<file path="src/rtl/disp_cmd_defs_pkg.sv">
// rtl/disp_cmd_defs_pkg.sv - shared definitions for the display command FIFO writer
package disp_cmd_defs;

  localparam int CMD_W  = 8;
  localparam int TICK_W = 8;

  localparam logic [CMD_W-1:0] RST_DATA = 8'h00;

  typedef enum logic [2:0] {
    WR_IDLE,
    WR_SETUP,
    WR_STROBE,
    WR_HOLD,
    WR_RECOVER
  } wr_state_t;

  // A phase lasting N cycles counts down from N-1 to 0.
  function automatic logic [TICK_W-1:0] tick_load(input int ticks);
    return TICK_W'(ticks - 1);
  endfunction

endpackage

</file>
<file path="src/rtl/disp_cmd_writer_queue.sv">
// rtl/disp_cmd_writer_queue.sv - QDEPTH x CMD_W circular command queue
module cmd_queue
  import disp_cmd_defs::*;
#(
  parameter int QDEPTH = 4,
  parameter int CW     = $clog2(QDEPTH) + 1
) (
  input  logic             i_clk,
  input  logic             i_rst,
  input  logic             i_push,
  input  logic [CMD_W-1:0] i_push_data,
  input  logic             i_pop,
  output logic [CMD_W-1:0] o_head,
  output logic             o_full,
  output logic             o_empty,
  output logic [CW-1:0]    o_count
);

  localparam int AW = $clog2(QDEPTH);

  logic [CMD_W-1:0] r_mem [QDEPTH];
  logic [AW-1:0]    r_wr_ptr;
  logic [AW-1:0]    r_rd_ptr;
  logic [CW-1:0]    r_count;
  logic             w_push;
  logic             w_pop;

  assign w_push = i_push & ~o_full;
  assign w_pop  = i_pop & ~o_empty;

  always_ff @(posedge i_clk) begin
    if (w_push) begin
      r_mem[r_wr_ptr] <= i_push_data;
    end
  end

  // QDEPTH is a power of two, so pointer overflow is the wrap.
  always_ff @(posedge i_clk) begin
    if (i_rst) begin
      r_wr_ptr <= '0;
      r_rd_ptr <= '0;
      r_count  <= '0;
    end else begin
      if (w_push) begin
        r_wr_ptr <= r_wr_ptr + 1'b1;
      end
      if (w_pop) begin
        r_rd_ptr <= r_rd_ptr + 1'b1;
      end
      case ({w_push, w_pop})
        2'b10:   r_count <= r_count + 1'b1;
        2'b01:   r_count <= r_count - 1'b1;
        default: r_count <= r_count;
      endcase
    end
  end

  assign o_head  = r_mem[r_rd_ptr];
  assign o_full  = (r_count == CW'(QDEPTH));
  assign o_empty = (r_count == '0);
  assign o_count = r_count;

endmodule

</file>
<file path="src/rtl/disp_cmd_writer.sv">
// rtl/disp_cmd_writer.sv - writes queued command bytes into the display byte FIFO
// Optional wr_count/stall_count statistics with `define DISP_CMD_WR_STATS_EN.
module disp_cmd_writer
  import disp_cmd_defs::*;
#(
  parameter int QDEPTH        = 4,
  parameter int SETUP_TICKS   = 1,
  parameter int STROBE_TICKS  = 2,
  parameter int HOLD_TICKS    = 1,
  parameter int RECOVER_TICKS = 2
) (
  input  logic             i_clk,
  input  logic             i_rst,
  input  logic [CMD_W-1:0] i_cmd_data,
  input  logic             i_cmd_valid,
  output logic             o_cmd_ready,
  output logic [CMD_W-1:0] o_fifo_data,
  output logic             o_fifo_nwr,
  input  logic             i_fifo_nff_in,
  output logic             o_busy
`ifdef DISP_CMD_WR_STATS_EN
  ,
  output logic [15:0]      o_wr_count,
  output logic [15:0]      o_stall_count
`endif
);

  localparam int CW = $clog2(QDEPTH) + 1;

  localparam logic [TICK_W-1:0] SETUP_LD   = tick_load(SETUP_TICKS);
  localparam logic [TICK_W-1:0] STROBE_LD  = tick_load(STROBE_TICKS);
  localparam logic [TICK_W-1:0] HOLD_LD    = tick_load(HOLD_TICKS);
  localparam logic [TICK_W-1:0] RECOVER_LD = tick_load(RECOVER_TICKS);

  wr_state_t         r_state;
  wr_state_t         w_state_nxt;
  logic [TICK_W-1:0] r_tick;
  logic [TICK_W-1:0] w_tick_nxt;
  logic              r_nwr;
  logic [CMD_W-1:0]  r_fifo_data;
  logic              r_cmd_ready;
  logic              r_nff_s1;
  logic              r_nff_s2;

  logic              w_push;
  logic              w_pop;
  logic [CMD_W-1:0]  w_q_head;
  logic              w_q_full;
  logic              w_q_empty;
  logic [CW-1:0]     w_q_count;
  logic [CW-1:0]     w_count_nxt;

  cmd_queue #(
    .QDEPTH (QDEPTH),
    .CW     (CW)
  ) u_queue (
    .i_clk       (i_clk),
    .i_rst       (i_rst),
    .i_push      (w_push),
    .i_push_data (i_cmd_data),
    .i_pop       (w_pop),
    .o_head      (w_q_head),
    .o_full      (w_q_full),
    .o_empty     (w_q_empty),
    .o_count     (w_q_count)
  );

  assign w_push = i_cmd_valid & r_cmd_ready & ~w_q_full;

  // The full flag is asynchronous to clk; only the second stage is used.
  always_ff @(posedge i_clk) begin
    r_nff_s1 <= i_fifo_nff_in;
    r_nff_s2 <= r_nff_s1;
  end

  always_comb begin
    w_count_nxt = w_q_count;
    if (w_push && !w_pop) begin
      w_count_nxt = w_q_count + 1'b1;
    end else if (!w_push && w_pop) begin
      w_count_nxt = w_q_count - 1'b1;
    end
  end

  always_comb begin
    w_state_nxt = r_state;
    w_tick_nxt  = r_tick;
    w_pop       = 1'b0;
    case (r_state)
      WR_IDLE: begin
        if (!w_q_empty && r_nff_s2) begin
          w_pop       = 1'b1;
          w_state_nxt = WR_SETUP;
          w_tick_nxt  = SETUP_LD;
        end
      end
      WR_SETUP: begin
        if (r_tick == '0) begin
          w_state_nxt = WR_STROBE;
          w_tick_nxt  = STROBE_LD;
        end else begin
          w_tick_nxt = r_tick - 1'b1;
        end
      end
      WR_STROBE: begin
        if (r_tick == '0) begin
          w_state_nxt = WR_HOLD;
          w_tick_nxt  = HOLD_LD;
        end else begin
          w_tick_nxt = r_tick - 1'b1;
        end
      end
      WR_HOLD: begin
        if (r_tick == '0) begin
          w_state_nxt = WR_RECOVER;
          w_tick_nxt  = RECOVER_LD;
        end else begin
          w_tick_nxt = r_tick - 1'b1;
        end
      end
      WR_RECOVER: begin
        if (r_tick == '0) begin
          w_state_nxt = WR_IDLE;
        end else begin
          w_tick_nxt = r_tick - 1'b1;
        end
      end
      default: begin
        w_state_nxt = WR_IDLE;
        w_tick_nxt  = '0;
      end
    endcase
  end

  // Strobe and ready are registered so the FIFO and upstream never see decode glitches.
  always_ff @(posedge i_clk) begin
    if (i_rst) begin
      r_state     <= WR_IDLE;
      r_tick      <= '0;
      r_nwr       <= 1'b1;
      r_fifo_data <= RST_DATA;
      r_cmd_ready <= 1'b0;
    end else begin
      r_state     <= w_state_nxt;
      r_tick      <= w_tick_nxt;
      r_nwr       <= (w_state_nxt != WR_STROBE);
      r_cmd_ready <= (w_count_nxt != CW'(QDEPTH));
      if (w_pop) begin
        r_fifo_data <= w_q_head;
      end
    end
  end

  assign o_cmd_ready = r_cmd_ready;
  assign o_fifo_data = r_fifo_data;
  assign o_fifo_nwr  = r_nwr;
  assign o_busy      = (r_state != WR_IDLE) | ~w_q_empty;

`ifdef DISP_CMD_WR_STATS_EN
  logic [15:0] r_wr_count;
  logic [15:0] r_stall_count;
  logic        w_wr_done;
  logic        w_stall;

  assign w_wr_done = (r_state == WR_STROBE) && (r_tick == '0);
  assign w_stall   = (r_state == WR_IDLE) && !w_q_empty && !r_nff_s2;

  always_ff @(posedge i_clk) begin
    if (i_rst) begin
      r_wr_count    <= '0;
      r_stall_count <= '0;
    end else begin
      if (w_wr_done && r_wr_count != 16'hFFFF) begin
        r_wr_count <= r_wr_count + 16'd1;
      end
      if (w_stall && r_stall_count != 16'hFFFF) begin
        r_stall_count <= r_stall_count + 16'd1;
      end
    end
  end

  assign o_wr_count    = r_wr_count;
  assign o_stall_count = r_stall_count;
`endif

endmodule
</file>
<file path="config.mk">
export PLATFORM = ihp-sg13g2
export DESIGN_NAME = disp_cmd_writer
export DESIGN_NICKNAME = d
export VERILOG_FILES = /design/src/rtl/disp_cmd_defs_pkg.sv /design/src/rtl/disp_cmd_writer_queue.sv /design/src/rtl/disp_cmd_writer.sv
export SDC_FILE = /design/constraint.sdc
export NUM_CORES = 1
export LEC_CHECK = 0
export ABC_AREA = 1
export BUFFER_PORTS_ARGS = -buffer_cell sg13g2_buf_2
export CAP_MARGIN = 10
export CELL_PAD_IN_SITES_DETAIL_PLACEMENT = 0
export CELL_PAD_IN_SITES_GLOBAL_PLACEMENT = 1
export CORE_ASPECT_RATIO = 1.2
export CORE_MARGIN = 20
export CORE_UTILIZATION = 51
export DETAILED_ROUTE_END_ITERATION = 12
export GPL_TIMING_DRIVEN = 0
export PLACE_DENSITY_LB_ADDON = 0.15
export SLEW_MARGIN = 10
export SYNTH_ARGS = -nofsm -noshare
export SYNTH_HDL_FRONTEND = slang
export SYNTH_SLANG_ARGS = --single-unit
</file>
<file path="constraint.sdc">
create_clock -name i_clk -period 2.2 [get_ports i_clk]
set_input_delay 0.33 -clock i_clk [delete_from_list [all_inputs] [get_ports i_clk]]
set_output_delay 0.33 -clock i_clk [all_outputs]
set_load 0.03 [all_outputs]
</file>
* Word-level counts from Yosys, hierarchy flattened
Memory sizes are Yosys's and may differ from the RTL's. A register that Yosys moved wholly into a read port is not among the register bits. Index checks and enable logic that the tools add are counted.
Storage, ports and cells: RAM bits 32, register bits 22, input port bits 12, output and inout port bits 11, logic and storage cells 64, memories 1
Cells by class: reductions and logical operators 13, multiplexer cells 18, $add $sub $neg 5, bitwise operators 7, equal/unequal tests 11
Memories:
- u_queue.r_mem | depth 4, width 8, read ports 1, clocked after Yosys merged registers in 1, write ports 1, line disp_cmd_writer_queue.sv:21 | logic [CMD_W-1:0] r_mem [QDEPTH];
Operators by type and width (count):
- two-way mux 8 bit | 4
- case mux 8 bit (4 select lines) | 1
- two-way mux 3 bit | 7
- case mux 3 bit (5 select lines) | 1
- logical NOT 8 bit | 1
- subtractor 8 x 1 -> 8 bit (second input constant) | 1
- equality test 3 x 2 -> 1 bit (second input constant) | 2
- equality test 3 bit (second input constant) | 2
- logical NOT 3 bit | 2
- case mux 3 bit (2 select lines) | 1
- adder 2 x 1 -> 2 bit (second input constant) | 2
- bitwise AND 1 bit | 4
- two-way mux 1 bit | 4
- inequality test 2 bit (second input constant) | 2
- adder 3 x 1 -> 3 bit (second input constant) | 1
- equality test 3 x 1 -> 1 bit (second input constant) | 1
- logical AND 1 bit | 3
- logical NOT 1 bit | 3
- inequality test 3 x 2 -> 1 bit (second input constant) | 1
- inequality test 3 bit (second input constant) | 1
- nonzero test 3 bit | 1
- subtractor 3 x 1 -> 3 bit (second input constant) | 1
- equality test 2 x 1 -> 1 bit (second input constant) | 1
- equality test 2 bit (second input constant) | 1
- other kinds (5) | 6

* Logic depth before layout (Yosys ltp)
Gate-level depths: netlist of the first run.
depth in word-level cells 9, mapped depth 9, depth with buffers taken out 9

* Modules after synthesis
From an unflattened synthesis of the first run, not the netlist that was laid out.
Second synthesis, totals: cell total of the unflattened synthesis 365, area total of the unflattened synthesis 5687.8 um^2
Modules (own cells, without submodules):
- cmd_queue | instances 1, area an instance 3526.9 um^2, cells an instance 217, sequential area each 2008.5 um^2
- disp_cmd_writer | instances 1, area an instance 2161.0 um^2, cells an instance 148, sequential area each 1126.7 um^2

* Worst setup path after synthesis of the first run
No wires, ideal clock.
path kind register to register, start register r_tick[0], end register r_tick[3], cell stages (with the launch flop) 10, required time 2.083 ns, library setup time 0.117 ns, period minus slack after synthesis 1.189 ns, path buffers 1, path slack 1.011 ns, arrival 1.071 ns, cell sequence dfrbpq_1 > nor2_2 > nand4_1 > nor3_2 > nand3_1 > nand2_2 > buf_8 > nand2_2 > nand2_2 > nor2_2
On the way: cells in the longest elaborated chain, start to end 3, elaborated cells on any way between the ends 8, classes of those cells add/sub: 1; eq/ne: 1; mux: 4; reduce/logical: 2
Ends and longest elaborated chain:
- from (decl) | line disp_cmd_writer.sv:37 | logic [TICK_W-1:0] r_tick;
- from (signal assigned) | line disp_cmd_writer.sv:145 | r_tick <= w_tick_nxt;
- subtractor 8 x 1 -> 8 bit or logical NOT 8 bit (tied branches)
- two-way mux 8 bit (tied with other cells) | line disp_cmd_writer.sv:106 | if (r_tick == '0) begin
- case mux 8 bit (4 select lines) or AND reduction 2 bit (tied branches)
Parallel ways exist; a longest one is shown, timed or not. The select of a mux whose other input is x is not followed. A chain may end at the register's enable or synchronous reset.

* Worst setup path after layout of the first run
start register r_tick[0], end register r_tick[5]
The elaborated chain is that of the path after synthesis.

==> flow_metrics.env, run 1 <==
export IMPL_hold_buffers=0
export IMPL_end_kind="flop"
export IMPL_routabilityCongestion=0.475
export IMPL_synth_top_area_share_pct=54.2
export IMPL_die_w_um=136
export IMPL_crit_required_ps=2420
export IMPL_arrival_ps=1870
export IMPL_placed_area_sq_um=6340
export IMPL_antenna_found_initial=0
export IMPL_drtIter0Drc=132
export IMPL_area_growth_pct=20.3
export IMPL_seqCellArea_sq_um=3040
export IMPL_crit_type="flop to flop"
export IMPL_tns_ps=0
export IMPL_clk_path_buf_depth=2
export IMPL_antenna_cells=0
export IMPL_clkSlewWorstSetupHoldPaths_ps=30
export IMPL_violations="fanout limit"
export IMPL_drt_wl_total_mm=9.57
export IMPL_grt_setup_unrepaired="no"
export IMPL_hold_viol=0
export IMPL_hpwl_mm=7.47
export IMPL_worstPathCellList="nor2_2 > nand4_1 > nor3_2 > nand3_1 > nand2_2 > buf_8 > buf_1 > nand2_2 > nand2_2 > nor2_2"
export IMPL_die_h_um=155
export IMPL_post_drt_wl_per_cell_um=19.6
export IMPL_grt_max_degree=17
export IMPL_max_freq_mhz=605
export IMPL_timing_final_crit_share_pct=75.1
export IMPL_yosys_top_cells_count="o21ai_1 (68), dfrbpq_1 (62), nand2_1 (61), inv_1 (46), nor2_1 (30)"
export IMPL_cts_num_sinks=62
export IMPL_yosysUniqueCellTypes=23
export IMPL_rows=29
export IMPL_power_mw=4.46
export IMPL_p_sw_share_pct=29.6
export IMPL_synth_area_leaders="dfrbpq_1 (54%), o21ai_1 (11%), nand2_1 (7.9%)"
export IMPL_cts_made_buffers=17
export IMPL_slowest_stage="nor3_2"
export IMPL_cts_setup_buffers=0
export IMPL_clk_latency_ps=330
export IMPL_syn_cell_area_sq_um=5600
export IMPL_status="finished with violations"
export IMPL_skew_ps=3.05
export IMPL_crit_fanout=8
export IMPL_multi_input_area_sq_um=2170
export IMPL_syn_avg_cell_area_sq_um=15.0
export IMPL_seq_power_share_pct=48.7
export IMPL_fin_area_sq_um=6740
export IMPL_relSlewSlack_pct=88.7
export IMPL_ys_seq_elements=62
export IMPL_ys_warn_count=1
export IMPL_cap_violations=0
export IMPL_grt_pass1_vias=2616
export IMPL_synth_flop_cell="dfrbpq_1"
export IMPL_slew_viol_final=0
export IMPL_grt_overflow=0
export IMPL_setup_viol=0
export IMPL_io_buffer_count=21
export IMPL_drc_errors=0
export IMPL_nets=501
export IMPL_num_vias=2558
export IMPL_p_leak_nw=261
export IMPL_hold_class="primary input to flop"
export IMPL_power_share_clock_pct=19.3
export IMPL_cp_top_family="simple AND/OR/NAND/NOR gates"
export IMPL_tapCellCount=0
export IMPL_worst_pin_slew_ps=283
export IMPL_floorplan_die_area_sq_um=21000
export IMPL_vias_per_cell=5.23
export IMPL_synth_most_common_cell="o21ai_1"
export IMPL_pwr_share_comb_pct=32.1
export IMPL_core_area_sq_um=10400
export IMPL_finalCriticalPeriod_ps=1650
export IMPL_drv_fanout=1
export IMPL_cts_resized=0
export IMPL_cts_tree="done"
export IMPL_initial_core_util_pct=53.8
export IMPL_io_pins=23
export IMPL_syn_inst=374
export IMPL_grt_pass1_wl_mm=15.7
export IMPL_cp_common_cell="nand2_2"
export IMPL_drive_above_1_share_pct=12.9
export IMPL_max_stage_delay_ps=280
export IMPL_switchingPower_mw=1.32
export IMPL_final_antenna_net_count=0
export IMPL_cts_root_buf="buf_4"
export IMPL_p_int_mw=3.14
export IMPL_powerDensity_nw_per_um2=662
export IMPL_synth_area_leader_cell="dfrbpq_1"
export IMPL_n_fill_cell=559
export IMPL_peakVddDrop_uv=4440
export IMPL_first_pass_iters=4
export IMPL_htreeDepth=4
export IMPL_critPathBufInv=2
export IMPL_cp_start_kind="flop"
export IMPL_yosysSeqAreaShare_pct=54.2
export IMPL_grt_use_total_pct=6.79
==> layout make-up <==
cell class | instances | area share (%)
clock buffers | 17 | 5.82
inverters | 47 | 3.88
tie cells | 62 | 6.68
plain buffers | 15 | 1.86
flip-flops and latches | 62 | 45.1
clock inverters | 2 | 0.162
repair buffers | 35 | 4.33
multi-input cells | 249 | 32.2
==> flip-flops by register name, indices dropped and copies added (netlist names), 2 cells and up <==
| name | count |
|---|---|
| u_queue.r_rd_ptr | 2 |
| r_tick | 8 |
| u_queue.r_wr_ptr | 2 |
| u_queue.o_count | 3 |
| r_state | 3 |
| u_queue.r_mem | 32 |
| o_fifo_data | 8 |
==> worst paths after layout <==
kind	start	endpoint	slack [ps]	cells past startpoint
worst max-delay path	r_tick[0]	r_tick[5]	550	10
worst min-delay path	i_fifo_nff_in	r_nff_s1	90	1
worst max register to register	r_tick[0]	r_tick[5]	550	10
worst min register to register	r_nff_s1	r_nff_s2	200	0
==> power by group through the flow <==
stage / combinational [mW] / clock [mW] / sequential (mW)
6_report: 1.43 / 0.859 / 2.17
5_1_grt: 1.62 / 0.926 / 2.20
4_1_cts: 1.44 / 0.878 / 2.17
3_5_place_dp: 1.43 / 0 / 2.19
3_3_place_gp: 1.36 / 0 / 2.18
2_1_floorplan: 1.01 / 0 / 2.23
==> per-layer routing <==
metal   GRT usage, %  wire (um)  vias to the layer above
Metal5             0          0                        -
Metal4        0.0444        198                        0
Metal3          9.63       3730                       34
Metal2          18.5       5640                     1106
Metal1             -          -                     1418
==> cell families after synthesis <==
logic type / after synthesis / share of synthesized area [%]
XOR/XNOR: 4 / 1.04
AO/OA/AOI/OAI: 97 / 15.8
other: 1 / 0.130
buffers and inverters: 62 / 6.90
AND/OR/NAND/NOR: 148 / 21.9
flip-flops: 62 / 54.2
==> placed cells by master, fill, tap and decap left out <==
cell type	n
nor2b_2	1
nor2b_1	9
xnor2_1	3
buf_4	1
nand2_1	61
nor3_2	1
buf_8	17
nor3_1	9
nand2b_1	5
inv_1	48
o21ai_1	68
nand3_1	10
nor2_2	7
and2_1	1
tiehi	62
a21oi_2	1
nor2_1	30
a21oi_1	28
nand2_2	13
buf_2	21
inv_4	1
buf_1	28
nand4_1	1
dfrbpq_1	62
xor2_1	1
==> through the flow <==
step	std cells	hold slack (ps)	worst slack, ps	utilization (%)
2_1_floorplan	435	184	1010	-
3_3_place_gp	456	185	791	59.8
3_5_place_dp	470	191	569	60.8
4_1_cts	489	75.8	557	64.7
5_1_grt	489	55.9	403	64.7
6_report	489	87.2	547	64.7
(Power assumes the default switching activity.)
==> inputs of run 2 (changes only) <==
CORE_UTILIZATION = 43   (was 51)
clock period = 1.4 ns   (was 2.2 ns; I/O delays follow)
==> flow_metrics.env, run 2 (same netlist as run 1, synthesis figures left out) <==
export IMPL_powerDensity_nw_per_um2=1030
export IMPL_first_pass_iters=4
export IMPL_status="finished with violations"
export IMPL_cts_made_buffers=17
export IMPL_num_vias=2626
export IMPL_routed_wl_metal3_mm=3.91
export IMPL_rr_startpoint="r_tick[0]"
export IMPL_final_antenna_net_count=0
export IMPL_io_buffer_count=21
export IMPL_hold_class="primary input to flop"
export IMPL_worst_pin_slew_ps=243
export IMPL_nets=513
export IMPL_startpoint="r_tick[0]"
export IMPL_cap_violations=0
export IMPL_drtIter0Drc=104
export IMPL_p_leak_nw=380
export IMPL_rows=32
export IMPL_power_mw=7.12
export IMPL_cts_root_buf="buf_4"
export IMPL_setup_ws_ps=107
export IMPL_crit_type="flop to flop"
export IMPL_hold_viol=0
export IMPL_timing_final_crit_share_pct=92.4
export IMPL_final_common_cell="o21ai_1"
export IMPL_finalCriticalPeriod_ps=1290
export IMPL_max_stage_delay_ps=220
export IMPL_tns_ps=0
export IMPL_hpwl_mm=7.46
export IMPL_slowest_stage="dfrbpq_1"
export IMPL_metal2Wirelength_mm=5.72
export IMPL_skew_ps=4.02
export IMPL_core_area_sq_um=12500
export IMPL_largest_reg_flops=32
export IMPL_drt_wl_total_mm=9.77
export IMPL_crit_required_ps=1620
export IMPL_die_h_um=165
export IMPL_io_pins=23
export IMPL_arrival_ps=1510
export IMPL_peakVddDrop_uv=14300
export IMPL_cts_num_sinks=62
export IMPL_finalNonFillerCells=501
export IMPL_routabilityCongestion=0.482
export IMPL_setup_viol=0
export IMPL_vias_per_cell=5.24
export IMPL_tapCellCount=0
export IMPL_worstPathCellList="nor2_2 > nand4_1 > nor3_2 > nand3_1 > nand2_2 > buf_8 > buf_2 > nand2_2 > nand2_2 > nor2_2"
export IMPL_n_fill_cell=745
export IMPL_cp_top_family="simple AND/OR/NAND/NOR gates"
export IMPL_clk_latency_ps=330
export IMPL_grt_pass1_wl_mm=16.1
export IMPL_grt_max_degree=17
export IMPL_die_w_um=144
export IMPL_min_from="i_rst"
export IMPL_drive_above_1_share_pct=15.2
export IMPL_wl_metal4_um=138
export IMPL_clk_path_buf_depth=2
export IMPL_antenna_found_initial=0
export IMPL_post_drt_wl_per_cell_um=19.5
export IMPL_relSlewSlack_pct=90.3
export IMPL_initial_core_util_pct=44.7
export IMPL_violations="fanout limit"
export IMPL_end_kind="flop"
export IMPL_antenna_cells=0
export IMPL_dp_cells=470
export IMPL_slew_viol_final=0
export IMPL_place_ws_ps=-254
export IMPL_cp_common_cell="nand2_2"
export IMPL_drc_errors=0
export IMPL_htreeDepth=4
export IMPL_grt_pass1_vias=2742
export IMPL_area_growth_pct=23.0
export IMPL_floorplan_die_area_sq_um=23800
export IMPL_grt_overflow=0
export IMPL_critPathBufInv=2
export IMPL_grt_use_total_pct=6.15
export IMPL_cts_tree="done"
export IMPL_final_cell_mix="o21ai_1 (68), dfrbpq_1 (62), tiehi (62), nand2_1 (59), inv_1 (47)"
export IMPL_max_freq_mhz=773
export IMPL_crit_fanout=8
export IMPL_cp_start_kind="flop"
export IMPL_drv_fanout=1
export IMPL_clkSlewWorstSetupHoldPaths_ps=30
export IMPL_largest_register="u_queue.r_mem"
[run 2: cell count changes in the layout (fill, tap and decap cells not counted)]
cell           before  now
buf_1              28   31
buf_2              21   27
buf_4               1    2
buf_8              17   18
dlygate4sd3_1       0    1
inv_1              48   47
inv_2               0    1
nand2_1            61   59
nand2_2            13   15
nor2_1             30   29
nor2_2              7    8
nor3_1              9    8
nor3_2              1    2
[run 2: where the power goes]
| part | total (mW) | internal, mW | switching [mW] |
|---|---|---|---|
| sequential | 3.42 | 3.21 | 0.212 |
| combinational | 2.35 | 0.949 | 1.40 |
| clock | 1.35 | 0.864 | 0.485 |
[run 2: repair_timing]
item,4_1_cts,5_1_grt
setup buffers,2,11
gates resized for setup,6,10
gates cloned,0,0
setup endpoints to repair,32,41
endpoints found under the hold margin,1,0
pin swaps,1,5
hold buffers,1,0
[run 2: layout make-up]
| cell class | instances | area [sq um] | area share [%] |
|---|---|---|---|
| clock inverter | 2 | 10.9 | 0.158 |
| buffer | 13 | 111 | 1.61 |
| inverter | 47 | 263 | 3.82 |
| clock buffer | 17 | 392 | 5.69 |
| timing repair buffer | 49 | 437 | 6.35 |
| sequential | 62 | 3040 | 44.1 |
| tie | 62 | 450 | 6.53 |
| multi-input combinational | 249 | 2190 | 31.8 |
[run 2: stage by stage]
| step | hold slack, ps | instance area (sq um) | util [%] |
|---|---|---|---|
| 4_1_cts | 29.1 | 6780 | 54.1 |
| 3_5_place_dp | 186 | 6340 | 50.5 |
| 2_1_floorplan | 184 | 6040 | - |
| 6_report | 32.2 | 6890 | 54.9 |
| 3_3_place_gp | 185 | 6230 | 49.7 |
| 5_1_grt | 34.2 | 6890 | 54.9 |
[run 2: routing by layer]
| layer | track usage, % | vias to the layer above | part of all wire [%] |
|---|---|---|---|
| Metal5 | 0 | - | 0 |
| Metal4 | 0 | 0 | 1.4 |
| Metal2 | 17.1 | 1148 | 59 |
| Metal3 | 8.75 | 27 | 40 |
| Metal1 | - | 1451 | - |
[run 2: final timing paths]
kind / endpoint / slack (ps) / depth (start not counted)
worst max-delay path: r_tick[5] / 110 / 10
worst min-delay path: u_queue.o_count[1] / 30 / 2
worst max register to register: r_tick[5] / 110 / 10
worst min register to register: r_nff_s2 / 200 / 0
[run 2: worst reg2reg max path, stage by stage (launching register included)]
cell,delay (ps)
dfrbpq_1,220
nor2_2,110
nand4_1,170
nor3_2,150
nand3_1,110
nand2_2,70
buf_8,80
buf_2,130
nand2_2,70
nand2_2,40
nor2_2,40
==> inputs of run 3 (changes only) <==
REMOVE_ABC_BUFFERS = 1   (was default)
==> flow_metrics.env, run 3 (same netlist as run 1, synthesis figures left out) <==
export IMPL_cts_tree="done"
export IMPL_max_stage_delay_ps=210
export IMPL_crit_type="flop to flop"
export IMPL_antenna_cells=0
export IMPL_drive_above_1_share_pct=15.5
export IMPL_max_freq_mhz=777
export IMPL_worst_pin_slew_ps=253
export IMPL_tapCellCount=0
export IMPL_timing_final_crit_share_pct=91.9
export IMPL_p_int_mw=4.98
export IMPL_die_h_um=165
export IMPL_grt_setup_unrepaired="no"
export IMPL_cap_violations=0
export IMPL_peakVddDrop_uv=9350
export IMPL_core_area_sq_um=12500
export IMPL_drc_errors=0
export IMPL_worstPathCellList="nor2_2 > nand4_1 > buf_1 > buf_1 > buf_1 > buf_1 > o21ai_1 > nand2_1 > nor2b_1 > nor2_1 > nor2_2"
export IMPL_nets=508
export IMPL_clk_path_buf_depth=2
export IMPL_status="finished with violations"
export IMPL_vias_per_cell=5.10
export IMPL_num_vias=2530
export IMPL_slowest_stage="dfrbpq_1"
export IMPL_grt_use_total_pct=5.77
export IMPL_clkSlewWorstSetupHoldPaths_ps=30
export IMPL_floorplan_die_area_sq_um=23800
export IMPL_switchingPower_mw=2.08
export IMPL_pwr_share_comb_pct=32.4
export IMPL_seq_power_share_pct=48.3
export IMPL_crit_required_ps=1620
export IMPL_hpwl_mm=6.86
export IMPL_final_util_pct=54.6
export IMPL_initial_core_util_pct=44.7
export IMPL_hold_class="primary input to flop"
export IMPL_clk_latency_ps=330
export IMPL_n_fill_cell=757
export IMPL_grt_overflow=0
export IMPL_area_growth_pct=22.2
export IMPL_skew_ps=6.19
export IMPL_drtIter0Drc=91
export IMPL_arrival_ps=1500
export IMPL_violations="fanout limit"
export IMPL_rows=32
export IMPL_final_cell_mix="o21ai_1 (68), dfrbpq_1 (62), tiehi (62), nand2_1 (59), inv_1 (48)"
export IMPL_power_share_clock_pct=19.3
export IMPL_p_sw_share_pct=29.5
export IMPL_largest_reg_flops=32
export IMPL_place_ws_ps=-146
export IMPL_post_drt_wl_per_cell_um=18.9
export IMPL_cts_num_sinks=62
export IMPL_cts_root_buf="buf_4"
export IMPL_setup_ws_ps=114
export IMPL_die_w_um=144
export IMPL_first_pass_iters=4
export IMPL_finalCriticalPeriod_ps=1290
export IMPL_cts_made_buffers=17
export IMPL_antenna_found_initial=0
export IMPL_p_leak_nw=381
export IMPL_cp_start_kind="flop"
export IMPL_power_mw=7.06
export IMPL_grt_max_degree=17
export IMPL_io_pins=23
export IMPL_drv_fanout=1
export IMPL_slew_viol_final=0
export IMPL_grt_pass1_wl_mm=15.2
export IMPL_cp_common_cell="buf_1"
export IMPL_end_kind="flop"
export IMPL_io_buffer_count=22
export IMPL_htreeDepth=4
export IMPL_drt_wl_total_mm=9.37
export IMPL_powerDensity_nw_per_um2=1030
export IMPL_setup_viol=0
export IMPL_largest_register="u_queue.r_mem"
export IMPL_hold_viol=0
export IMPL_grt_pass1_vias=2571
export IMPL_routabilityCongestion=0.481
export IMPL_final_common_cell="o21ai_1"
export IMPL_relSlewSlack_pct=89.9
export IMPL_crit_fanout=4
export IMPL_final_antenna_net_count=0
==> run 3: cell count changes in the layout (fill, tap and decap cells not counted) <==
cell     change
nor2b_1      -1
a21oi_2      +1
buf_8        -1
nor2b_2      +1
nor2_2       +1
buf_2        +1
inv_1        +1
a21oi_1      -1
inv_2        -1
nor2_1       -1
buf_4        -1
buf_1        -4
==> run 3: critical path: cells and delay by family, from the launching register on <==
family,cells,cell delay (ps)
DFF,1,210
AOI/OAI and AO/OA,1,100
buffers and inverters,4,310
and+or+nand+nor,6,540
==> run 3: timing repair <==
item                                    CTS  global route
hold buffers                              1             0
setup buffers                             4             6
endpoints found under the hold margin     1             0
pin swaps                                 1             4
endpoints found under the setup margin   14            22
resized for setup                         5            11
==> run 3: power by group through the flow <==
| stage | logic, mW | clock network (mW) | registers (mW) |
|---|---|---|---|
| after CTS | 2.23 | 1.39 | 3.42 |
| after global routing | 2.60 | 1.46 | 3.45 |
| after floorplan | 1.46 | 0 | 3.51 |
| after detailed placement | 2.16 | 0 | 3.44 |
| after global placement | 2.01 | 0 | 3.45 |
| final | 2.29 | 1.36 | 3.41 |
==> run 3: layout make-up <==
class,instances,area [sq um],area share [%]
Multi-Input combinational cell,249,2200,32.2
Sequential cell,62,3040,44.4
Inverter,47,261,3.82
Timing Repair Buffer,57,490,7.16
Clock buffer,17,392,5.73
Clock inverter,2,10.9,0.159
Tie cell,62,450,6.58
==> run 3: path summary, 6_finish.rpt <==
check | end | slack (ps) | depth (start not counted) | start
worst min-delay path | u_queue.o_count[2] | 40 | 2 | i_rst
worst max register to register | r_tick[6] | 110 | 11 | r_tick[0]
worst max-delay path | r_tick[6] | 110 | 11 | r_tick[0]
worst min register to register | r_nff_s2 | 190 | 0 | r_nff_s1
==> run 3: through the flow <==
| stage | cells | hold WS, ps | cell area (sq um) | TNS, ps |
|---|---|---|---|---|
| after CTS | 491 | 38.6 | 6770 | 0 |
| after floorplan | 420 | 184 | 5920 | 0 |
| final | 496 | 41.2 | 6840 | 0 |
| after global routing | 496 | 32.8 | 6840 | 0 |
| after global placement | 442 | 184 | 6120 | -4980 |
| after detailed placement | 467 | 189 | 6300 | -936 |
==> run 3: layer usage <==
metal / share of wire [%] / global-route usage [%] / up-vias / wire, um
Metal5: 0 / 0 / - / 0
Metal4: 0.74 / 0 / 0 / 69
Metal3: 42 / 8.79 / 16 / 3910
Metal2: 58 / 15.2 / 1078 / 5390
Metal1: - / - / 1436 / -
